This run uses the ASAP7 PDK with modified .lib files. The gates' delay, capacitance and power values were changed, so the results differ from those of the original ASAP7. The other PDK files (.lef, .gds, wire RC) are unchanged.

===== src/rtl/ttfir_mac.sv =====
// Time-multiplexed FIR: one shared multiply-accumulate walks all taps, one tap per clock.
// Coefficients are written at run time; the result is rounded, shifted and saturated.
module ttfir_mac #(
    parameter int N_TAPS  = 7,
    parameter int BW_in   = 6,
    parameter int BW_coef = 6,
    parameter int BW_out  = 8,
    parameter int SHIFT   = 0
) (
    input  logic                        clk,
    input  logic                        rst_n,
    input  logic [BW_in-1:0]            x_in,
    input  logic                        in_valid,
    output logic                        in_ready,
    input  logic                        coef_we,
    input  logic [$clog2(N_TAPS)-1:0]   coef_addr,
    input  logic [BW_coef-1:0]          coef_in,
    output logic [BW_out-1:0]           y_out,
    output logic                        out_valid
);

    localparam int AW    = $clog2(N_TAPS);
    localparam int PW    = BW_in + BW_coef;
    localparam int ACC_W = PW + AW;
    localparam int RW    = ACC_W + 1;

    typedef enum logic [1:0] {
        IDLE,
        MAC,
        DONE
    } state_t;

    state_t                    state;
    logic signed [BW_in-1:0]   xd [N_TAPS];
    logic signed [BW_coef-1:0] cf [N_TAPS];
    logic signed [ACC_W-1:0]   acc;
    logic        [AW-1:0]      k;

    logic signed [BW_in-1:0]   xk;
    logic signed [BW_coef-1:0] ck;
    logic signed [PW-1:0]      xe;
    logic signed [PW-1:0]      ce;
    logic signed [PW-1:0]      prod;
    logic signed [ACC_W-1:0]   acc_nxt;
    logic signed [RW-1:0]      rsum;
    logic signed [RW-1:0]      rnd;
    logic signed [BW_out-1:0]  ysat;

    // Tap select as a compare mux so a counter value past N_TAPS-1 never indexes outside the arrays.
    always_comb begin
        xk = '0;
        ck = '0;
        for (int unsigned i = 0; i < N_TAPS; i++) begin
            if (k == AW'(i)) begin
                xk = xd[i];
                ck = cf[i];
            end
        end
    end

    always_comb begin
        xe      = {{BW_coef{xk[BW_in-1]}}, xk};
        ce      = {{BW_in{ck[BW_coef-1]}}, ck};
        prod    = xe * ce;
        acc_nxt = acc + {{(ACC_W-PW){prod[PW-1]}}, prod};
    end

    generate
        if (SHIFT > 0) begin : g_round
            always_comb begin
                rsum = {acc_nxt[ACC_W-1], acc_nxt} + (RW'(1) << (SHIFT - 1));
                rnd  = rsum >>> SHIFT;
            end
        end else begin : g_noround
            always_comb begin
                rsum = {acc_nxt[ACC_W-1], acc_nxt};
                rnd  = rsum;
            end
        end

        if (BW_out < RW) begin : g_sat
            // Out of range whenever the bits above the output sign bit disagree with the sign.
            always_comb begin
                if (!rnd[RW-1] && (|rnd[RW-2:BW_out-1]))
                    ysat = {1'b0, {(BW_out-1){1'b1}}};
                else if (rnd[RW-1] && !(&rnd[RW-2:BW_out-1]))
                    ysat = {1'b1, {(BW_out-1){1'b0}}};
                else
                    ysat = rnd[BW_out-1:0];
            end
        end else begin : g_wide
            always_comb ysat = BW_out'(rnd);
        end
    endgenerate

    always_comb in_ready = (state == IDLE);

    // y_out/out_valid are loaded on the edge entering DONE, so they are valid while DONE is held.
    always_ff @(posedge clk or negedge rst_n) begin
        if (!rst_n) begin
            state     <= IDLE;
            acc       <= '0;
            k         <= '0;
            y_out     <= '0;
            out_valid <= 1'b0;
            for (int unsigned i = 0; i < N_TAPS; i++) begin
                xd[i] <= '0;
                cf[i] <= '0;
            end
        end else begin
            out_valid <= 1'b0;
            case (state)
                IDLE: begin
                    // Addresses at or above N_TAPS match no entry and are dropped.
                    if (coef_we) begin
                        for (int unsigned i = 0; i < N_TAPS; i++) begin
                            if (coef_addr == AW'(i))
                                cf[i] <= coef_in;
                        end
                    end
                    if (in_valid) begin
                        xd[0] <= x_in;
                        for (int unsigned i = 1; i < N_TAPS; i++)
                            xd[i] <= xd[i-1];
                        acc   <= '0;
                        k     <= '0;
                        state <= MAC;
                    end
                end
                MAC: begin
                    acc <= acc_nxt;
                    k   <= k + 1'b1;
                    if (k == AW'(N_TAPS - 1)) begin
                        y_out     <= ysat;
                        out_valid <= 1'b1;
                        state     <= DONE;
                    end
                end
                DONE: begin
                    state <= IDLE;
                end
                default: begin
                    state <= IDLE;
                end
            endcase
        end
    end

endmodule


===== config.mk =====
export PLATFORM = asap7
export DESIGN_NAME = ttfir_mac
export DESIGN_NICKNAME = d
export VERILOG_FILES = /design/src/rtl/ttfir_mac.sv
export SDC_FILE = /design/constraint.sdc
export NUM_CORES = 1
export LEC_CHECK = 0
export ABC_CLOCK_PERIOD_IN_PS = 730
export BC_NLDM_LIB_FILES = /design/modified/asap7sc7p5t_AO_RVT_FF_nldm_211120.lib /design/modified/asap7sc7p5t_INVBUF_RVT_FF_nldm_220122.lib /design/modified/asap7sc7p5t_OA_RVT_FF_nldm_211120.lib /design/modified/asap7sc7p5t_SIMPLE_RVT_FF_nldm_211120.lib /design/modified/asap7sc7p5t_SEQ_RVT_FF_nldm_220123.lib
export CAP_MARGIN = 20
export CORE_MARGIN = 0.5
export CORE_UTILIZATION = 45
export CORNER = BC
export CTS_CLUSTER_SIZE = 8
export DETAILED_ROUTE_END_ITERATION = 12
export DONT_BUFFER_PORTS = 1
export SYNTH_ARGS = -nofsm -noshare
export SYNTH_HDL_FRONTEND = slang
export SYNTH_SLANG_ARGS = --single-unit

===== constraint.sdc =====
# times in ps, capacitances in fF
create_clock -name clk -period 730 [get_ports clk]
set_clock_uncertainty 5 [all_clocks]
set_input_delay 146 -clock clk [delete_from_list [all_inputs] [get_ports clk]]
set_output_delay 146 -clock clk [all_outputs]
set_load 1 [all_outputs]

===== asap7_excerpts/config.mk =====
# Some lines of asap7/config.mk
# A value set with ?= is a default, which the design's own settings replace.
export DONT_USE_CELLS          = *x1p*_ASAP7* *xp*_ASAP7*
export DONT_USE_CELLS          += SDF* ICG*
export IO_PLACER_H             ?= M4
export IO_PLACER_V             ?= M5
export MIN_ROUTING_LAYER       ?= M2
export MIN_CLK_ROUTING_LAYER   ?= M4
export MAX_ROUTING_LAYER       ?= M7

===== asap7_excerpts/tech.lef =====
# Some lines of asap7/lef/asap7_tech_1x_201209.lef
LAYER M2
  TYPE ROUTING ;
  DIRECTION HORIZONTAL ;
  WIDTH 0.018 ;
  PITCH 0.045 0.036 ;
END M2
LAYER M3
  TYPE ROUTING ;
  DIRECTION VERTICAL ;
  PITCH 0.036 ;
  WIDTH 0.018 ;
END M3
LAYER M4
  TYPE ROUTING ;
  DIRECTION HORIZONTAL ;
  PITCH 0.048 ;
  WIDTH 0.024 ;
END M4
LAYER M5
  TYPE ROUTING ;
  DIRECTION VERTICAL ;
  PITCH 0.048 ;
  WIDTH 0.024 ;
END M5
LAYER M6
  TYPE ROUTING ;
  DIRECTION HORIZONTAL ;
  PITCH 0.064 ;
  WIDTH 0.032 ;
END M6
LAYER M7
  TYPE ROUTING ;
  DIRECTION VERTICAL ;
  PITCH 0.064 ;
  WIDTH 0.032 ;
  TYPE ROUTING ;
  DIRECTION VERTICAL ;
END M7
# Some lines of asap7/lef/asap7sc7p5t_28_R_1x_220121a.lef
SITE asap7sc7p5t
  CLASS CORE ;
  SIZE 0.054 BY 0.270 ;
END asap7sc7p5t

===== asap7_excerpts/setRC.tcl =====
# Some lines of asap7/setRC.tcl
# kohm/um and fF/um, for estimates until the routed wires are extracted.
set_layer_rc -layer M2 -resistance 4.62311E-02 -capacitance 1.84542E-01
set_layer_rc -layer M3 -resistance 3.63251E-02 -capacitance 1.53955E-01
set_layer_rc -layer M4 -resistance 2.03083E-02 -capacitance 1.89434E-01
set_layer_rc -layer M5 -resistance 1.93005E-02 -capacitance 1.71593E-01
set_layer_rc -layer M6 -resistance 1.18619E-02 -capacitance 1.76146E-01
set_layer_rc -layer M7 -resistance 1.25311E-02 -capacitance 1.47030E-01
set_wire_rc -signal -resistance 3.23151E-02 -capacitance 1.73323E-01
set_wire_rc -clock -resistance 5.13971E-02 -capacitance 1.44549E-01

===== asap7_excerpts/modified/cells.lib =====
/* modified .lib (not the original values) */
/* An excerpt, not the whole library; the values are the modified ones that the flow read. Cells:
   for some kinds of gate, the type with the most total area after synthesis of run 1. Some cells of
   the worst setup path after layout of run 1 are included. Delay tables are given for some arcs of
   that path, cut to the rows and columns near its slews and loads. Where several tables fit an
   arc's edges, the slowest sets its delay; tables that set no delay on this path are left out. The
   other tables are samples, cut to their first index points. Units and nominal conditions, the same
   in each file, are given once. Other cells, attributes and tables are omitted. */
/* /design/modified/asap7sc7p5t_AO_RVT_FF_nldm_211120.lib (modified) */
library (asap7sc7p5t_AO_RVT_FF_nldm_211120) {
  delay_model : table_lookup;
  capacitive_load_unit (1,ff);
  leakage_power_unit : "1pW";
  time_unit : "1ps";
  voltage_unit : "1V";
  nom_voltage : 0.77;
  lu_table_template (delay_template_7x7_x1) {
    variable_1 : input_net_transition;
    variable_2 : total_output_net_capacitance;
  }
  power_lut_template (power_template_7x7_x1) {
    variable_1 : input_transition_time;
    variable_2 : total_output_net_capacitance;
  }
  cell (AO21x1_ASAP7_75t_R) {
    area : 0.08748;
    leakage_power () {
      value : 109.08;
    }
    pin (Y) {
      direction : output;
      function : "(A1 * A2) + (B)";
      internal_power () {
        related_pin : "B";
        when : "(!A1 * !A2)";
        rise_power (power_template_7x7_x1) {
          index_1 ("5, 10");
          index_2 ("0.72, 1.44, 2.88");
          values ( \
            "0.0871941, 0.0912961, 0.0948535", \
            "0.0830074, 0.0863828, 0.0900648" \
          );
        }
      }
    }
    pin (A1) {
      direction : input;
      capacitance : 0.452606;
    }
    pin (A2) {
      direction : input;
      capacitance : 0.462946;
    }
    pin (B) {
      direction : input;
      capacitance : 0.463158;
    }
  }
  cell (AO22x2_ASAP7_75t_R) {
    area : 0.1458;
    pin (Y) {
      direction : output;
      function : "(A1 * A2) + (B1 * B2)";
      timing () {
        related_pin : "B2";
        timing_sense : positive_unate;
        timing_type : combinational;
        when : "(!A1 * A2 * B1)";
        cell_rise (delay_template_7x7_x1) {
          index_1 ("5, 10, 20");
          index_2 ("1.44, 2.88, 5.76");
          values ( \
            "14.7706, 17.2348, 21.4071", \
            "16.1043, 18.6264, 22.769", \
            "18.649, 21.0956, 25.2602" \
          );
        }
      }
    }
    pin (A1) {
      direction : input;
      capacitance : 0.418074;
    }
    pin (A2) {
      direction : input;
      capacitance : 0.454383;
    }
    pin (B1) {
      direction : input;
      capacitance : 0.444848;
    }
    pin (B2) {
      direction : input;
      capacitance : 0.473599;
    }
  }
}
/* /design/modified/asap7sc7p5t_INVBUF_RVT_FF_nldm_220122.lib (modified) */
library (asap7sc7p5t_INVBUF_RVT_FF_nldm_211120) {
  lu_table_template (delay_template_7x7_x1) {
    variable_1 : input_net_transition;
    variable_2 : total_output_net_capacitance;
  }
  cell (BUFx2_ASAP7_75t_R) {
    area : 0.0729;
    leakage_power () {
      value : 64.3642;
    }
    pin (Y) {
      direction : output;
      function : "A";
    }
    pin (A) {
      direction : input;
      capacitance : 0.594353;
    }
  }
  cell (BUFx3_ASAP7_75t_R) {
    area : 0.08748;
    pin (Y) {
      direction : output;
      function : "A";
      timing () {
        related_pin : "A";
        timing_sense : positive_unate;
        timing_type : combinational;
        cell_rise (delay_template_7x7_x1) {
          index_1 ("10, 20, 40");
          index_2 ("11.52, 23.04, 46.08, 92.16");
          values ( \
            "16.08, 23.2788, 37.5517, 66.0463", \
            "17.961, 25.1621, 39.4458, 67.9369", \
            "20.5918, 27.7611, 42.0524, 70.5369" \
          );
        }
      }
    }
    pin (A) {
      direction : input;
      capacitance : 0.714318;
    }
  }
  cell (INVx1_ASAP7_75t_R) {
    area : 0.04374;
    leakage_power () {
      value : 24.4622;
    }
    pin (Y) {
      direction : output;
      function : "!A";
      timing () {
        related_pin : "A";
        timing_sense : negative_unate;
        timing_type : combinational;
        cell_fall (delay_template_7x7_x1) {
          index_1 ("10, 20");
          index_2 ("0.72, 1.44, 2.88");
          values ( \
            "6.02864, 8.09544, 11.5971", \
            "7.59023, 10.3634, 14.6461" \
          );
        }
      }
    }
    pin (A) {
      direction : input;
      capacitance : 0.485438;
    }
  }
}
/* /design/modified/asap7sc7p5t_OA_RVT_FF_nldm_211120.lib (modified) */
library (asap7sc7p5t_OA_RVT_FF_nldm_211120) {
  lu_table_template (delay_template_7x7_x1) {
    variable_1 : input_net_transition;
    variable_2 : total_output_net_capacitance;
  }
  cell (OA21x2_ASAP7_75t_R) {
    area : 0.10206;
    leakage_power () {
      value : 147.991;
    }
    pin (Y) {
      direction : output;
      function : "(A1 * B) + (A2 * B)";
      timing () {
        related_pin : "A1";
        timing_sense : positive_unate;
        timing_type : combinational;
        cell_rise (delay_template_7x7_x1) {
          index_1 ("20, 40, 80");
          index_2 ("1.44, 2.88");
          values ( \
            "13.2539, 14.922", \
            "15.9885, 17.6984", \
            "19.6182, 21.3513" \
          );
        }
      }
    }
    pin (A1) {
      direction : input;
      capacitance : 0.500869;
    }
    pin (A2) {
      direction : input;
      capacitance : 0.525277;
    }
    pin (B) {
      direction : input;
      capacitance : 0.51542;
    }
  }
}
/* /design/modified/asap7sc7p5t_SIMPLE_RVT_FF_nldm_211120.lib (modified) */
library (asap7sc7p5t_SIMPLE_RVT_FF_nldm_250407) {
  lu_table_template (delay_template_7x7) {
    variable_1 : input_net_transition;
    variable_2 : total_output_net_capacitance;
  }
  power_lut_template (power_template_7x7) {
    variable_1 : input_transition_time;
    variable_2 : total_output_net_capacitance;
  }
  cell (AND2x2_ASAP7_75t_R) {
    area : 0.08748;
    cell_leakage_power : 92.3034;
    leakage_power () {
      value : 92.3034;
    }
    pin (Y) {
      direction : output;
      function : "(A * B)";
      timing () {
        related_pin : "A";
        timing_sense : positive_unate;
        timing_type : combinational;
        cell_rise (delay_template_7x7) {
          index_1 ("40, 80");
          index_2 ("1.44, 2.88");
          values ( \
            "14.5242, 16.401", \
            "16.998, 18.9355" \
          );
        }
      }
      internal_power () {
        related_pin : "B";
        rise_power (power_template_7x7) {
          index_1 ("5, 10, 20");
          index_2 ("1.44, 2.88, 5.76");
          values ( \
            "0.461979, 0.477406, 0.492255", \
            "0.454994, 0.468478, 0.48483", \
            "0.446202, 0.454543, 0.472058" \
          );
        }
      }
    }
    pin (A) {
      direction : input;
      capacitance : 0.441111;
    }
    pin (B) {
      direction : input;
      capacitance : 0.450069;
    }
  }
  cell (FAx1_ASAP7_75t_R) {
    area : 0.20412;
    cell_leakage_power : 149.793;
    leakage_power () {
      value : 149.793;
    }
    pin (CON) {
      direction : output;
      function : "(!A * !B) + (!A * !CI) + (!B * !CI)";
    }
    pin (SN) {
      direction : output;
      function : "(A * B * !CI) + (A * !B * CI) + (!A * B * CI) + (!A * !B * !CI)";
      timing () {
        related_pin : "B";
        timing_sense : non_unate;
        timing_type : combinational;
        cell_fall (delay_template_7x7) {
          index_1 ("5, 10, 20");
          index_2 ("1.44, 2.88, 5.76");
          values ( \
            "23.5892, 35.5582, 59.138", \
            "24.5087, 36.5254, 60.1494", \
            "26.4825, 38.5344, 62.1956" \
          );
        }
      }
    }
    pin (A) {
      direction : input;
      capacitance : 1.81852;
    }
    pin (B) {
      direction : input;
      capacitance : 1.99536;
    }
    pin (CI) {
      direction : input;
      capacitance : 1.46965;
    }
  }
  cell (NAND2x1_ASAP7_75t_R) {
    area : 0.08748;
    cell_leakage_power : 59.8787;
    leakage_power () {
      value : 59.8787;
    }
    pin (Y) {
      direction : output;
      function : "(!A) + (!B)";
      timing () {
        related_pin : "A";
        timing_sense : negative_unate;
        timing_type : combinational;
        cell_fall (delay_template_7x7) {
          index_1 ("40, 80, 160");
          index_2 ("2.88, 5.76");
          values ( \
            "12.5407, 18.1501", \
            "15.1353, 22.0524", \
            "17.5726, 26.829" \
          );
        }
      }
    }
    pin (A) {
      direction : input;
      capacitance : 0.906343;
    }
    pin (B) {
      direction : input;
      capacitance : 0.907662;
    }
  }
  cell (NOR2x1_ASAP7_75t_R) {
    area : 0.08748;
    cell_leakage_power : 41.2856;
    leakage_power () {
      value : 41.2856;
    }
    pin (Y) {
      direction : output;
      function : "(!A * !B)";
      timing () {
        related_pin : "B";
        timing_sense : negative_unate;
        timing_type : combinational;
        cell_rise (delay_template_7x7) {
          index_1 ("5, 10");
          index_2 ("0.72, 1.44");
          values ( \
            "6.15223, 8.17344", \
            "7.57127, 9.713" \
          );
        }
      }
    }
    pin (A) {
      direction : input;
      capacitance : 0.762608;
    }
    pin (B) {
      direction : input;
      capacitance : 0.772933;
    }
  }
  cell (OR3x1_ASAP7_75t_R) {
    area : 0.08748;
    cell_leakage_power : 60.4296;
    leakage_power () {
      value : 60.4296;
    }
    pin (Y) {
      direction : output;
      function : "(A) + (B) + (C)";
    }
    pin (A) {
      direction : input;
      capacitance : 0.666769;
    }
    pin (B) {
      direction : input;
      capacitance : 0.625451;
    }
    pin (C) {
      direction : input;
      capacitance : 0.659193;
    }
  }
  cell (OR3x4_ASAP7_75t_R) {
    area : 0.13122;
    pin (Y) {
      direction : output;
      function : "(A) + (B) + (C)";
      timing () {
        related_pin : "B";
        timing_sense : positive_unate;
        timing_type : combinational;
        cell_fall (delay_template_7x7) {
          index_1 ("80, 160");
          index_2 ("2.88, 5.76");
          values ( \
            "53.1399, 56.8388", \
            "66.5638, 70.4321" \
          );
        }
      }
    }
    pin (A) {
      direction : input;
      capacitance : 0.667536;
    }
    pin (B) {
      direction : input;
      capacitance : 0.625576;
    }
    pin (C) {
      direction : input;
      capacitance : 0.655119;
    }
  }
  cell (TIEHIx1_ASAP7_75t_R) {
    area : 0.04374;
    cell_leakage_power : 0.657283;
    leakage_power () {
      value : 0.657283;
    }
    pin (H) {
      direction : output;
      function : "1";
    }
  }
  cell (XNOR2x2_ASAP7_75t_R) {
    area : 0.16038;
    cell_leakage_power : 160.54;
    leakage_power () {
      value : 160.54;
    }
    pin (Y) {
      direction : output;
      function : "(A * B) + (!A * !B)";
    }
    pin (A) {
      direction : input;
      capacitance : 0.995661;
    }
    pin (B) {
      direction : input;
      capacitance : 0.933193;
    }
  }
  cell (XOR2x2_ASAP7_75t_R) {
    area : 0.16038;
    pin (Y) {
      direction : output;
      function : "(A * !B) + (!A * B)";
      timing () {
        related_pin : "B";
        timing_sense : non_unate;
        timing_type : combinational;
        cell_rise (delay_template_7x7) {
          index_1 ("5, 10, 20");
          index_2 ("1.44, 2.88, 5.76, 11.52");
          values ( \
            "28.27, 31.3857, 36.7173, 46.2785", \
            "30.2166, 33.3412, 38.6594, 48.2244", \
            "33.7392, 36.8611, 42.182, 51.7417" \
          );
        }
      }
    }
    pin (A) {
      direction : input;
      capacitance : 0.91616;
    }
    pin (B) {
      direction : input;
      capacitance : 0.995201;
    }
  }
}
/* /design/modified/asap7sc7p5t_SEQ_RVT_FF_nldm_220123.lib (modified) */
library (asap7sc7p5t_SEQ_RVT_FF_nldm_220123) {
  lu_table_template (delay_template_7x7) {
    variable_1 : input_net_transition;
    variable_2 : total_output_net_capacitance;
  }
  power_lut_template (passive_power_template_7x1) {
    variable_1 : input_transition_time;
  }
  cell (DFFASRHQNx1_ASAP7_75t_R) {
    area : 0.37908;
    leakage_power () {
      value : 165.884;
    }
    pin (QN) {
      direction : output;
      function : "IQN";
      timing () {
        related_pin : "CLK";
        timing_sense : non_unate;
        timing_type : rising_edge;
        cell_rise (delay_template_7x7) {
          index_1 ("5, 10");
          index_2 ("1.44, 2.88");
          values ( \
            "35.2139, 40.2857", \
            "36.5409, 41.6151" \
          );
        }
      }
    }
    pin (CLK) {
      direction : input;
      capacitance : 0.372332;
      internal_power () {
        when : "(!D * !RESETN * !SETN * !QN)";
        rise_power (passive_power_template_7x1) {
          index_1 ("5, 10");
          values ( \
            "0.26091, 0.257135" \
          );
        }
      }
    }
    pin (D) {
      direction : input;
      capacitance : 0.461337;
    }
    pin (RESETN) {
      direction : input;
      capacitance : 0.594153;
    }
    pin (SETN) {
      direction : input;
      capacitance : 0.8617;
    }
    ff (IQN,IQNN) {
      clear : "!SETN";
      clocked_on : "CLK";
      next_state : "!D";
      preset : "!RESETN";
    }
  }
}

Results with the modified .lib:
## Yosys cells after proc, flatten, opt, wreduce, memory -nomap -nowiden

Cells that the tools add are included.

- Bits in registers: 113
- Bits of input ports: 19
- Output and inout bits: 10
- Logic and storage cells: 83

- Add/subtract/negate cells: 2
- Multiply operators: 1
- Eq/ne operators: 15
- Mux-type cells: 25
- Reductions and logical operators: 21

Operators by type and width:

| kind | number |
|---|---|
| $mux 6 | 14 |
| $pmux 15 s2 | 1 |
| $reduce_and 3->1 | 7 |
| $eq 3x3->1 const B | 6 |
| $mux 8 | 2 |
| $add 15x15->15 | 1 |
| $mux 15 | 1 |
| $eq 3x2->1 const B | 4 |
| $mul 6x6->12 | 1 |
| $reduce_and 2->1 | 4 |
| $reduce_and 8->1 | 1 |
| $reduce_or 8->1 | 1 |
| $eq 3x1->1 const B | 2 |
| $logic_not 3->1 | 2 |
| $pmux 3 s2 | 1 |
| $mux 2 | 2 |
| $ne 2x2->1 const B | 2 |
| $pmux 2 s2 | 1 |
| $add 3x1->3 const B | 1 |
| $mux 3 | 1 |
| $eq 2x1->1 const B | 1 |
| $logic_and 1x1->1 | 2 |
| $logic_not 1->1 | 2 |
| $logic_not 2->1 | 1 |
| other kinds (2) | 3 |

## Longest topological paths before layout

Gate-level depths: netlist of run 1.

- Word-level depth: 15
- Gate-level depth with buffers: 35
- Mapped depth without buffers: 30

## Least setup slack after synthesis of run 1

No wires, ideal clock.

- Path type: register to register
- From: register k[0]
- To: register y_out[3]
- Setup time: 12.7 ps
- Data arrival time: 555.0 ps
- Required time: 712.3 ps
- Path slack: 157.3 ps
- Cell stages (with the launch flop): 30
- Path buffers: 4
- Period minus slack after synthesis: 572.7 ps
- Cell sequence: DFFASRHQNx1 > INVx4 > BUFx6f > BUFx3 > OR4x1 > OA211x2 > NAND2x1 > AND2x2 > XNOR2x2 > XOR2x2 > FAx1 > INVx1 > FAx1 > XOR2x2 > XNOR2x2 > OR3x1 > OAI21x1 > INVx1 > MAJx2 > NOR2x1 > AND5x1 > AOI221x1 > BUFx6f > OR3x4 > INVx1 > AO21x1 > XOR2x2 > BUFx3 > OA21x2 > AO22x2

- Cells in the longest elaborated chain, start to end: 15
- Elaborated cells on any way between the ends: 32
- Classes of those cells: 1 x add/sub; 1 x mul; 6 x eq/ne; 16 x mux; 8 x reduce/logical

RTL lines:

| element | RTL line | text |
|---|---|---|
| start: declaration | 37 | `logic [AW-1:0] k;` |
| start signal: assignment | 132 | `k <= k + 1'b1;` |
| $logic_not 3->1 | 54 | `if (k == AW'(i)) begin` |
| $mux 6 (7 in series) | 54 |  |
| $mul 6x6->12 | 64 | `prod = xe * ce;` |
| $add 15x15->15 | 65 | `acc_nxt = acc + {{(ACC_W-PW){prod[PW-1]}}, prod};` |
| $reduce_and 8->1 | 86 | `else if (rnd[RW-1] && !(&rnd[RW-2:BW_out-1]))` |
| $logic_not 1->1 | 86 |  |
| $logic_and 1x1->1 | 86 |  |
| $mux 8 | 86 |  |
| $mux 8 | 84 | `if (!rnd[RW-1] && (\|rnd[RW-2:BW_out-1]))` |
| end signal: assignment | 134 | `y_out <= ysat;` |
| end: declaration | 18 | `output logic [BW_out-1:0] y_out,` |

Parallel ways exist; a longest one is shown, timed or not.
A chain may end at the register's enable or synchronous reset.

## Final worst setup path of run 1

Same ends and word-level chain as after synthesis.

## Use of the excerpt's cells after synthesis of run 1

Cells by type:

| cell type | number | total area (µm²) |
|---|---|---|
| DFFASRHQNx1 | 113 | 42.836 |
| AO21x1 | 81 | 7.086 |
| AND2x2 | 66 | 5.774 |
| OA21x2 | 54 | 5.511 |
| NAND2x1 | 62 | 5.424 |
| FAx1 | 25 | 5.103 |
| NOR2x1 | 57 | 4.986 |
| XNOR2x2 | 30 | 4.811 |
| INVx1 | 86 | 3.762 |
| BUFx2 | 44 | 3.208 |
| XOR2x2 | 14 | 2.245 |
| OR3x1 | 20 | 1.750 |
| AO22x2 | 5 | 0.729 |
| OR3x4 | 5 | 0.656 |
| BUFx3 | 5 | 0.437 |
| TIEHIx1 | 1 | 0.044 |
| types not in the excerpt (31) | 188 | 23.547 |
| total | 856 | 117.908 |

## Cell delays on the worst setup path of the routed design of run 1

Loads are pin plus wire capacitance. Wire resistance can move a delay away from a plain table lookup.

- Path type: register to register
- Launch clock arrival: 42.3 ps

Arc by arc:

| cell type | timing arc | edge in and out | input wire delay (ps) | input transition (ps) | output load (fF) | cell delay (ps) | arrival at the output (ps) |
|---|---|---|---|---|---|---|---|
| DFFASRHQNx1 | CLK->QN | rise->rise | 0.0 | 7.1 | 2.69 | 40.1 | 82.4 |
| BUFx3 | A->Y | rise->rise | 0.1 | 23.0 | 32.15 | 25.4 | 107.9 |
| NAND2x1 | A->Y | rise->fall | 9.1 | 58.8 | 3.22 | 14.4 | 131.4 |
| OR3x4 | C->Y | fall->fall | 0.2 | 22.3 | 0.43 | 36.7 | 168.2 |
| OA211x2 | C->Y | fall->fall | 0.0 | 11.7 | 1.56 | 19.4 | 187.6 |
| NAND2x1 | A->Y | fall->rise | 0.2 | 7.6 | 8.53 | 23.0 | 210.8 |
| AND2x2 | A->Y | rise->rise | 1.4 | 47.7 | 2.07 | 15.8 | 228.1 |
| XNOR2x2 | B->Y | rise->fall | 0.1 | 8.1 | 1.04 | 29.2 | 257.4 |
| XOR2x2 | B->Y | fall->rise | 0.1 | 8.9 | 1.57 | 30.0 | 287.5 |
| FAx1 | CI->SN | rise->fall | 0.2 | 11.1 | 0.55 | 17.3 | 304.9 |
| INVx1 | A->Y | fall->rise | 0.0 | 13.7 | 2.03 | 11.6 | 316.6 |
| FAx1 | B->SN | rise->fall | 0.1 | 15.9 | 1.51 | 26.1 | 342.8 |
| [... 3 more ...] | -- | -- | -- | -- | -- | -- | -- |
| OAI21x1 | B->Y | fall->rise | 0.0 | 11.9 | 1.58 | 5.1 | 438.4 |
| INVx1 | A->Y | rise->fall | 0.1 | 11.0 | 1.19 | 7.5 | 446.1 |
| MAJx2 | B->Y | fall->fall | 0.1 | 9.0 | 1.77 | 14.9 | 461.0 |
| NOR2x1 | B->Y | fall->rise | 0.2 | 6.6 | 0.51 | 6.0 | 467.2 |
| AND5x1 | E->Y | rise->rise | 0.0 | 7.1 | 0.96 | 22.1 | 489.3 |
| AOI221x1 | C->Y | rise->fall | 0.1 | 9.8 | 8.69 | 33.8 | 523.3 |
| OR3x4 | B->Y | fall->fall | 2.0 | 86.3 | 0.57 | 51.2 | 576.5 |
| INVx1 | A->Y | fall->rise | 0.0 | 13.3 | 0.52 | 6.8 | 583.3 |
| AO21x1 | A2->Y | rise->rise | 0.0 | 7.3 | 1.58 | 14.5 | 597.9 |
| XOR2x2 | B->Y | rise->rise | 0.2 | 11.9 | 7.20 | 41.2 | 639.3 |
| OA21x2 | A1->Y | rise->rise | 0.9 | 32.0 | 2.21 | 15.7 | 656.0 |
| AO22x2 | B2->Y | rise->rise | 0.1 | 7.6 | 0.56 | 13.9 | 670.0 |

- Data arrival time: 670.0 ps
- Required time: 754.5 ps
- Path slack: 84.5 ps

Results with the modified .lib:
==> results of run 1 <==
-- flip-flops by register name (all words and copies together) (netlist names) --
name and flops:
cf 42, state 2, k 3, xd 42, y_out 8, acc 15
out_valid 1
-- through the flow --
stage,worst slack [ps],hold slack (ps),util [%],instance area (µm²),cells
after floorplan,157,25.2,-,123,968
after global placement,91.3,26.4,47.5,122,1036
after detailed placement,88.3,26.5,47.7,123,1037
after CTS,86.5,26.6,50.3,129,1069
after global routing,63.7,28.0,50.3,129,1069
final,84.5,26.4,50.3,129,1069
-- worst paths after layout --
path | from | to | slack, ps | cells after the start
max reg2reg | k[0]$_DFFE_PN0P_ | y_out[3]$_DFFE_PN0P_ | 84 | 26
max in group asynchronous | rst_n | acc[4]$_DFFE_PN0P_ | 595 | 0
min reg2reg | acc[14]$_DFFE_PN0P_ | acc[14]$_DFFE_PN0P_ | 26 | 1
min | acc[14]$_DFFE_PN0P_ | acc[14]$_DFFE_PN0P_ | 26 | 1
max | k[0]$_DFFE_PN0P_ | y_out[3]$_DFFE_PN0P_ | 84 | 26
min in group asynchronous | rst_n | cf[38]$_DFFE_PN0P_ | 81 | 0
-- layout make-up --
type,instances,area [µm²]
clock buffer,21,4.24
clock inverter,11,2.42
fill,1363,128
inverter,90,4.02
multi-input combinational,599,66.8
sequential,113,42.8
tap,118,3.44
tie,113,4.94
timing repair buffer,4,0.583
-- cell families (layout without fill, tap and decap cells) --
logic type      Yosys count  in the layout  share of synthesized area (%)
fa+ha+maj                40             40                           6.01
buf+inv                 143            126                           7.00
compound gates          234            234                           22.0
other cells               1            113                         0.0371
flops                   113            113                           36.3
simple gates            274            274                           21.6
xor+xnor                 51             51                           7.02
-- metal layers --
| layer | vias to the layer above | GRT usage (%) | routed length [µm] |
|---|---|---|---|
| M1 | 2869 | - | - |
| M2 | 4466 | 23.9 | 936 |
| M3 | 347 | 18.9 | 1140 |
| M4 | 33 | 2.07 | 148 |
| M5 | 0 | 1.67 | 32 |
| M6 | 0 | 0 | 0 |
| M7 | - | 0 | 0 |
-- synth_stat cells, types with 2 or more instances --
| cell type | number | area [µm²] |
|---|---|---|
| OR3x1 | 20 | 1.75 |
| AO211x2 | 5 | 1.17 |
| AND4x1 | 3 | 0.306 |
| FAx1 | 25 | 5.10 |
| AOI21x1 | 20 | 2.33 |
| AOI211x1 | 5 | 0.875 |
| AO22x1 | 6 | 0.787 |
| AND4x2 | 3 | 0.350 |
| OAI22x1 | 7 | 1.02 |
| DFFASRHQNx1 | 113 | 42.8 |
| MAJx2 | 14 | 1.84 |
| AO32x1 | 16 | 1.87 |
| AO21x1 | 81 | 7.09 |
| INVx2 | 3 | 0.175 |
| OR2x4 | 2 | 0.233 |
| XNOR2x2 | 30 | 4.81 |
| NOR3x1 | 3 | 0.481 |
| BUFx6f | 4 | 0.583 |
| BUFx3 | 5 | 0.437 |
| XOR2x2 | 14 | 2.25 |
| AOI221x1 | 2 | 0.408 |
| OA21x2 | 54 | 5.51 |
| OR4x1 | 14 | 1.43 |
| OR3x4 | 5 | 0.656 |
| OR4x2 | 5 | 0.583 |
| OA211x2 | 12 | 1.40 |
| NAND2x1 | 62 | 5.42 |
| OAI21x1 | 12 | 1.40 |
| OR2x2 | 8 | 0.700 |
| XNOR2x1 | 6 | 1.05 |
| AO22x2 | 5 | 0.729 |
| NAND3x1 | 6 | 0.962 |
| AND2x2 | 66 | 5.77 |
| OA22x2 | 5 | 0.729 |
| AND5x1 | 2 | 0.233 |
| BUFx2 | 44 | 3.21 |
| NOR2x1 | 57 | 4.99 |
| AND3x1 | 18 | 1.57 |
| INVx1 | 86 | 3.76 |
-- worst max-delay path, cell delays in order (launching register included) --
cell	delay, ps
DFFASRHQNx1	40
BUFx3	25
NAND2x1	14
OR3x4	37
OA211x2	19
NAND2x1	23
AND2x2	16
XNOR2x2	29
XOR2x2	30
FAx1	17
INVx1	12
FAx1	26
XOR2x2	34
XNOR2x2	32
OR3x1	24
OAI21x1	5
INVx1	8
MAJx2	15
NOR2x1	6
AND5x1	22
AOI221x1	34
OR3x4	51
INVx1	7
AO21x1	15
XOR2x2	41
OA21x2	16
AO22x2	14
-- cell usage in the layout, fill, tap and decap left out, types with 3 or more instances in the layout --
cell,Yosys,routed
DFFASRHQNx1,113,113
TIEHIx1,1,113
INVx1,86,86
AO21x1,81,81
AND2x2,66,66
NAND2x1,62,62
NOR2x1,57,57
OA21x2,54,54
XNOR2x2,30,30
FAx1,25,25
OR3x1,20,20
AOI21x1,20,20
AND3x1,18,18
AO32x1,16,16
BUFx10,0,16
OR4x1,14,14
MAJx2,14,14
XOR2x2,14,14
OAI21x1,12,12
OA211x2,12,12
OR2x2,8,8
OAI22x1,7,7
AO22x1,6,6
NAND3x1,6,6
XNOR2x1,6,6
OR3x4,5,5
AO211x2,5,5
OA22x2,5,5
OR4x2,5,5
AOI211x1,5,5
AO22x2,5,5
INVx4,1,4
CKINVDCx5p33,0,4
INVx2,3,3
AND4x1,3,3
AND4x2,3,3
NOR3x1,3,3
BUFx16f,0,3
BUFx3,5,3
==> metrics.md, run 1 <==
| Metric | Value |
|---|---|
| Cell count after synthesis | `856` |
| Crit end category | `register` |
| Hold Crit Class | `reg -> reg` |
| Final net count | `982` |
| H-tree depth | `4` |
| Worst slew pin tran | `172 ps` |
| Rel. slew slack | `46.3%` |
| Post-synth cell types | `47` |
| First-pass GRT wire length | `3640 µm` |
| Clk root buf | `BUFx4` |
| Clock-pin slew on the worst setup and hold paths | `7 ps` |
| Mapped Area | `118 µm²` |
| Gpl congestion | `0.560` |
| Drt first pass iters | `4` |
| Run status | `finished clean` |
| DR WL/cell | `2.11 µm` |
| # DRC | `0` |
| Hpwl dp | `1610 µm` |
| Synth Register Bits | `113` |
| Sequential area share after synthesis | `36.3%` |
| CTS Buffer Depth | `2` |
| # diodes | `0` |
| Share of layout cells above drive strength 1 | `28.6%` |
| Cts bufs inserted | `17` |
| Via count | `7715` |
| Post-synth top flop | `DFFASRHQNx1` |
| Vias per cell | `7.22` |
| Post-synthesis async set-or-reset flop share | `100%` |
| 1st-iter DRT viols | `181` |
| Area Growth Syn to Fin | `9.63%` |
| Max-Cap Viols | `0` |
| Count of input and output buffers | `0` |
| Syn. warnings | `1` |
| GRT Overall Usage | `9.49%` |
| WS Path Type | `reg -> reg` |
| ANT nets after route | `0` |
| Skew-Pair Late Insertion Delay | `45 ps` |
| Setup violators final | `0` |
| Fmax | `1.55 GHz` |
| Hold-fix buffers at CTS | `0` |
| Arr. time, crit path | `670 ps` |
| Starting Density | `45.8%` |
| Unrepaired setup endpoints after global routing | `false` |
| Postcts setup bufs | `0` |
| Routed WL | `2260 µm` |
| Mapped Avg Cell Area | `0.138 µm²` |
| CORE AREA | `257 µm²` |
| CP Max Fanout | `43` |
| Final Max Tran Viols | `0` |
| Grt total ovfl | `0` |
| CP startpoint kind | `register` |
| CTS tree | `done` |
| Row count | `59` |
| Vias in the first global route | `6868` |
| Post-cts sizing count | `0` |
| DIE HEIGHT | `17.2 µm` |
| TNS Setup | `0 ps` |
| Final Hold Violating Endpoints | `0` |
| Period utilization | `88.4%` |
| Horiz. Die Dim | `17.2 µm` |
| Fin crit period | `646 ps` |
| Full die area | `295 µm²` |
| Largest net degree at the start of global routing | `114` |
| Clock sink count | `113` |
| IO Count | `29` |
| CP Data Required Time | `754 ps` |
Power of run 1 is not shown: default switching activity piles up to over one toggle a cycle in this logic, so the estimate is an artifact.
==> run 2: changes to the inputs <==
--- a/config.mk
+++ b/config.mk
@@ -14,6 +14,8 @@
 export CTS_CLUSTER_SIZE = 8
 export DETAILED_ROUTE_END_ITERATION = 12
 export DONT_BUFFER_PORTS = 1
+export PLACE_DENSITY = 0.71
+export SLEW_MARGIN = 10
 export SYNTH_ARGS = -nofsm -noshare
 export SYNTH_HDL_FRONTEND = slang
 export SYNTH_SLANG_ARGS = --single-unit
Results with the modified .lib:
==> metrics.md, run 2 (synthesis results as in run 1) <==
| Metric | Value |
|---|---|
| Share of layout cells above drive strength 1 | `28.5%` |
| Routed WL | `2190 µm` |
| Hold Crit Class | `reg -> reg` |
| Gpl congestion | `0.557` |
| Most frequent cells in the layout | `DFFASRHQNx1, TIEHIx1, INVx1` |
| Rel. slew slack | `41.9%` |
| Starting Density | `45.8%` |
| Run status | `finished clean` |
| Fmax | `1.52 GHz` |
| Largest net degree at the start of global routing | `114` |
| TNS Setup | `0 ps` |
| CORE AREA | `257 µm²` |
| H-tree depth | `4` |
| CTS tree | `done` |
| Area Growth Syn to Fin | `8.92%` |
| M2 Track Usage GR | `22.6%` |
| Cts bufs inserted | `17` |
| # diodes | `0` |
| Area occupied by multi-input gates | `66.8 µm²` |
| # DRC | `0` |
| Grt total ovfl | `0` |
| Horiz. Die Dim | `17.2 µm` |
| Final net count | `982` |
| GRT busiest layer | `M2` |
| Top flop regs | `cf: 42 flops, xd: 42 flops, acc: 15 flops` |
| First-pass GRT wire length | `3560 µm` |
| Postcts setup bufs | `0` |
| M4 Use GR | `2.01%` |
| M3 Use GR | `18.5%` |
| Via count | `7820` |
| 1st-iter DRT viols | `174` |
| Clock sink count | `113` |
| Final Hold Violating Endpoints | `0` |
| Skew-Pair Late Insertion Delay | `47 ps` |
| Drt first pass iters | `3` |
| Setup violators final | `0` |
| DR WL/cell | `2.05 µm` |
| Final Max Tran Viols | `0` |
| IO Count | `29` |
| GRT Overall Usage | `9.21%` |
| ANT nets after route | `0` |
| CTS Buffer Depth | `2` |
| Hpwl dp | `1570 µm` |
| Clk root buf | `BUFx4` |
| Hold-fix buffers at CTS | `0` |
| DIE HEIGHT | `17.2 µm` |
| CP startpoint kind | `register` |
| Fin crit period | `657 ps` |
| Fillcell total | `1270` |
| Period utilization | `89.9%` |
| Unrepaired setup endpoints after global routing | `false` |
| Vias per cell | `7.32` |
| CP Data Required Time | `758 ps` |
| Clock-pin slew on the worst setup and hold paths | `8 ps` |
| Max-Cap Viols | `0` |
| Vias in the first global route | `7047` |
| Post-cts sizing count | `0` |
| Arr. time, crit path | `684 ps` |
| Count of input and output buffers | `0` |
| WS Path Type | `reg -> reg` |
| Worst slew pin tran | `186 ps` |
| Row count | `59` |
| Full die area | `295 µm²` |
| CP Max Fanout | `19` |
| Register area | `42.8 µm²` |
| Crit end category | `register` |
-- run 2: changes by cell type in the layout (fill, tap and decap cells not counted), sizes merged --
cell | before | now
BUF | 25 | 26
CKINVDC | 6 | 2
INV | 95 | 98
-- run 2: layout make-up --
| type | instances | share of cell area, % |
|---|---|---|
| tie cells | 113 | 3.85 |
| multi-input cells | 599 | 52.0 |
| clock buffers | 22 | 3.55 |
| well taps | 118 | 2.68 |
| clock inverters | 10 | 1.02 |
| inverters | 90 | 3.13 |
| flip-flops and latches | 113 | 33.4 |
| repair buffers | 4 | 0.409 |
-- run 2: worst max-delay path: stages, from the launching register on --
cell and delay, ps:
DFFASRHQNx1 72, INVx2 38, OR4x2 38, OA21x2 11
AO32x1 27, OR3x1 26, OAI21x1 10, INVx1 19
FAx1 33, FAx1 45, INVx1 18, FAx1 34
OR3x1 29, OAI21x1 5, INVx1 7, MAJx2 15
NOR2x1 6, AND5x1 22, AOI221x1 34, OR3x4 51
INVx1 7, AO21x1 14, XOR2x2 41, OA21x2 16
AO22x2 14
-- run 2: routing by layer --
layer / wire length (µm) / part of all wire (%)
M5: 44 / 2.0
M3: 1120 / 51
M2: 833 / 38
M6: 0 / 0
M7: 0 / 0
M4: 186 / 8.5
-- run 2: path summary, 6_finish.rpt --
| check | slack [ps] | to | depth (start not counted) | from |
|---|---|---|---|---|
| max | 73 | y_out[4]$_DFFE_PN0P_ | 24 | k[1]$_DFFE_PN0P_ |
| min reg2reg | 26 | acc[14]$_DFFE_PN0P_ | 1 | acc[14]$_DFFE_PN0P_ |
| max reg2reg | 73 | y_out[4]$_DFFE_PN0P_ | 24 | k[1]$_DFFE_PN0P_ |
| min in group asynchronous | 85 | xd[40]$_DFFE_PN0P_ | 0 | rst_n |
| min | 26 | acc[14]$_DFFE_PN0P_ | 1 | acc[14]$_DFFE_PN0P_ |
| max in group asynchronous | 581 | acc[6]$_DFFE_PN0P_ | 0 | rst_n |
-- run 2: through the flow --
step	util [%]	setup WS [ps]	hold slack, ps	instance area [µm²]	instances
6_report	49.9	73.5	26.4	128	1069
5_1_grt	49.9	46.6	28.4	128	1069
4_1_cts	49.9	76.0	26.5	128	1069
3_5_place_dp	47.6	77.9	26.3	123	1037
3_3_place_gp	47.5	83.3	26.7	122	1036
2_1_floorplan	-	157	25.2	123	968
Power of run 2 is left out for the same reason.
==> run 3: changes to the inputs <==
--- a/config.mk
+++ b/config.mk
@@ -5,9 +5,10 @@
 export SDC_FILE = /design/constraint.sdc
 export NUM_CORES = 1
 export LEC_CHECK = 0
-export ABC_CLOCK_PERIOD_IN_PS = 730
+export ABC_CLOCK_PERIOD_IN_PS = 830
 export BC_NLDM_LIB_FILES = /design/modified/asap7sc7p5t_AO_RVT_FF_nldm_211120.lib /design/modified/asap7sc7p5t_INVBUF_RVT_FF_nldm_220122.lib /design/modified/asap7sc7p5t_OA_RVT_FF_nldm_211120.lib /design/modified/asap7sc7p5t_SIMPLE_RVT_FF_nldm_211120.lib /design/modified/asap7sc7p5t_SEQ_RVT_FF_nldm_220123.lib
 export CAP_MARGIN = 20
+export CORE_ASPECT_RATIO = 0.5
 export CORE_MARGIN = 0.5
 export CORE_UTILIZATION = 45
 export CORNER = BC
==> constraint.sdc (replaced) <==
# times in ps, capacitances in fF
create_clock -name clk -period 830 [get_ports clk]
set_clock_uncertainty 5 [all_clocks]
set_input_delay 166 -clock clk [delete_from_list [all_inputs] [get_ports clk]]
set_output_delay 166 -clock clk [all_outputs]
set_load 1 [all_outputs]
Results with the modified .lib:
==> metrics.md, run 3 (synthesis results as in run 1) <==
| Metric | Value |
|---|---|
| Run status | `finished clean` |
| H-tree depth | `4` |
| Register area | `42.8 µm²` |
| Most frequent cells in the layout | `DFFASRHQNx1, TIEHIx1, INVx1` |
| Fmax | `1.47 GHz` |
| Hpwl dp | `1620 µm` |
| First-pass GRT wire length | `3660 µm` |
| Unrepaired setup endpoints after global routing | `false` |
| Fillcell total | `1232` |
| Clock-pin slew on the worst setup and hold paths | `6 ps` |
| Fin crit period | `680 ps` |
| Hold Crit Class | `reg -> reg` |
| Final Max Tran Viols | `0` |
| Count of input and output buffers | `0` |
| TNS Setup | `0 ps` |
| Routed WL | `2260 µm` |
| Clock sink count | `113` |
| Worst slew pin tran | `171 ps` |
| 1st-iter DRT viols | `197` |
| Vias per cell | `7.65` |
| # diodes | `0` |
| Crit-path most repeated cell | `INVx1` |
| CP startpoint kind | `register` |
| Post-cts sizing count | `0` |
| Full die area | `297 µm²` |
| Max-Cap Viols | `0` |
| Critical path's slowest cell | `DFFASRHQNx1` |
| # DRC | `0` |
| GRT Overall Usage | `9.74%` |
| IO Count | `29` |
| Share of layout cells above drive strength 1 | `28.5%` |
| CP Max Fanout | `30` |
| Top flop regs | `cf: 42 flops, xd: 42 flops, acc: 15 flops` |
| Drt first pass iters | `3` |
| Vias in the first global route | `7177` |
| Final Hold Violating Endpoints | `0` |
| Arr. time, crit path | `702 ps` |
| Via count | `7915` |
| Final Core Density | `49.8%` |
| Placed Instance Area | `122 µm²` |
| WS Path Type | `reg -> reg` |
| Area occupied by multi-input gates | `66.8 µm²` |
| Gpl congestion | `0.589` |
| Clk root buf | `BUFx8` |
| Max incr delay on CP | `80 ps` |
| Grt total ovfl | `0` |
| DR WL/cell | `2.18 µm` |
| DIE HEIGHT | `12.4 µm` |
| Hold-fix buffers at CTS | `0` |
| CTS tree | `done` |
| Postcts setup bufs | `0` |
| Skew-Pair Late Insertion Delay | `41 ps` |
| Horiz. Die Dim | `23.9 µm` |
| Largest net degree at the start of global routing | `114` |
| Non-Filler Instances | `1035` |
| Crit end category | `register` |
| Period utilization | `81.9%` |
| CORE AREA | `259 µm²` |
| CTS Buffer Depth | `2` |
| CP Data Required Time | `852 ps` |
| Placed Cells | `1003` |
| Area Growth Syn to Fin | `9.44%` |
| Design area | `129 µm²` |
| Rel. slew slack | `46.4%` |
| Final net count | `982` |
| Setup violators final | `0` |
| ANT nets after route | `0` |
| Row count | `42` |
| Cts bufs inserted | `17` |
| Starting Density | `45.5%` |
run 3: metrics by stage:
step	setup WS (ps)	hold slack (ps)
after floorplan	257	25.2
after global placement	169	26.6
after detailed placement	162	27.1
after CTS	160	27.3
after global routing	124	28.2
final	150	27.2
run 3: layout make-up:
| cell class | instances | area share [%] |
|---|---|---|
| Multi-Input combinational cell | 599 | 51.8 |
| Sequential cell | 113 | 33.2 |
| Clock buffer | 25 | 4.99 |
| Tie cell | 113 | 3.83 |
| Inverter | 90 | 3.12 |
| Tap cell | 84 | 1.90 |
| Clock inverter | 7 | 0.802 |
| Timing Repair Buffer | 4 | 0.407 |
run 3: per-layer routing:
metal,routed length [µm],vias up,track usage (%)
M1,-,2871,-
M4,210,51,2.39
M3,1130,444,19.3
M5,39,0,1.86
M7,0,-,0
M2,881,4549,24.1
M6,0,0,0
run 3: worst paths after layout:
kind	from	to	slack (ps)	cells after the start
max in group asynchronous	rst_n	acc[8]$_DFFE_PN0P_	676	0
worst min register to register	acc[14]$_DFFE_PN0P_	acc[14]$_DFFE_PN0P_	27	1
min in group asynchronous	rst_n	cf[41]$_DFFE_PN0P_	106	0
worst min-delay path	acc[14]$_DFFE_PN0P_	acc[14]$_DFFE_PN0P_	27	1
worst max register to register	k[0]$_DFFE_PN0P_	y_out[3]$_DFFE_PN0P_	150	27
worst max-delay path	k[0]$_DFFE_PN0P_	y_out[3]$_DFFE_PN0P_	150	27
run 3: critical path: cells and delay by family, from the launching register on:
| family | cells | cell delay (ps) |
|---|---|---|
| adder cells (fa/ha/maj) | 4 | 78 |
| XOR/XNOR | 3 | 105 |
| AND/OR/NAND/NOR | 7 | 182 |
| flip-flops | 1 | 80 |
| buffers and inverters | 6 | 80 |
| AO/OA/AOI/OAI | 7 | 124 |
Power of run 3 is left out for the same reason.
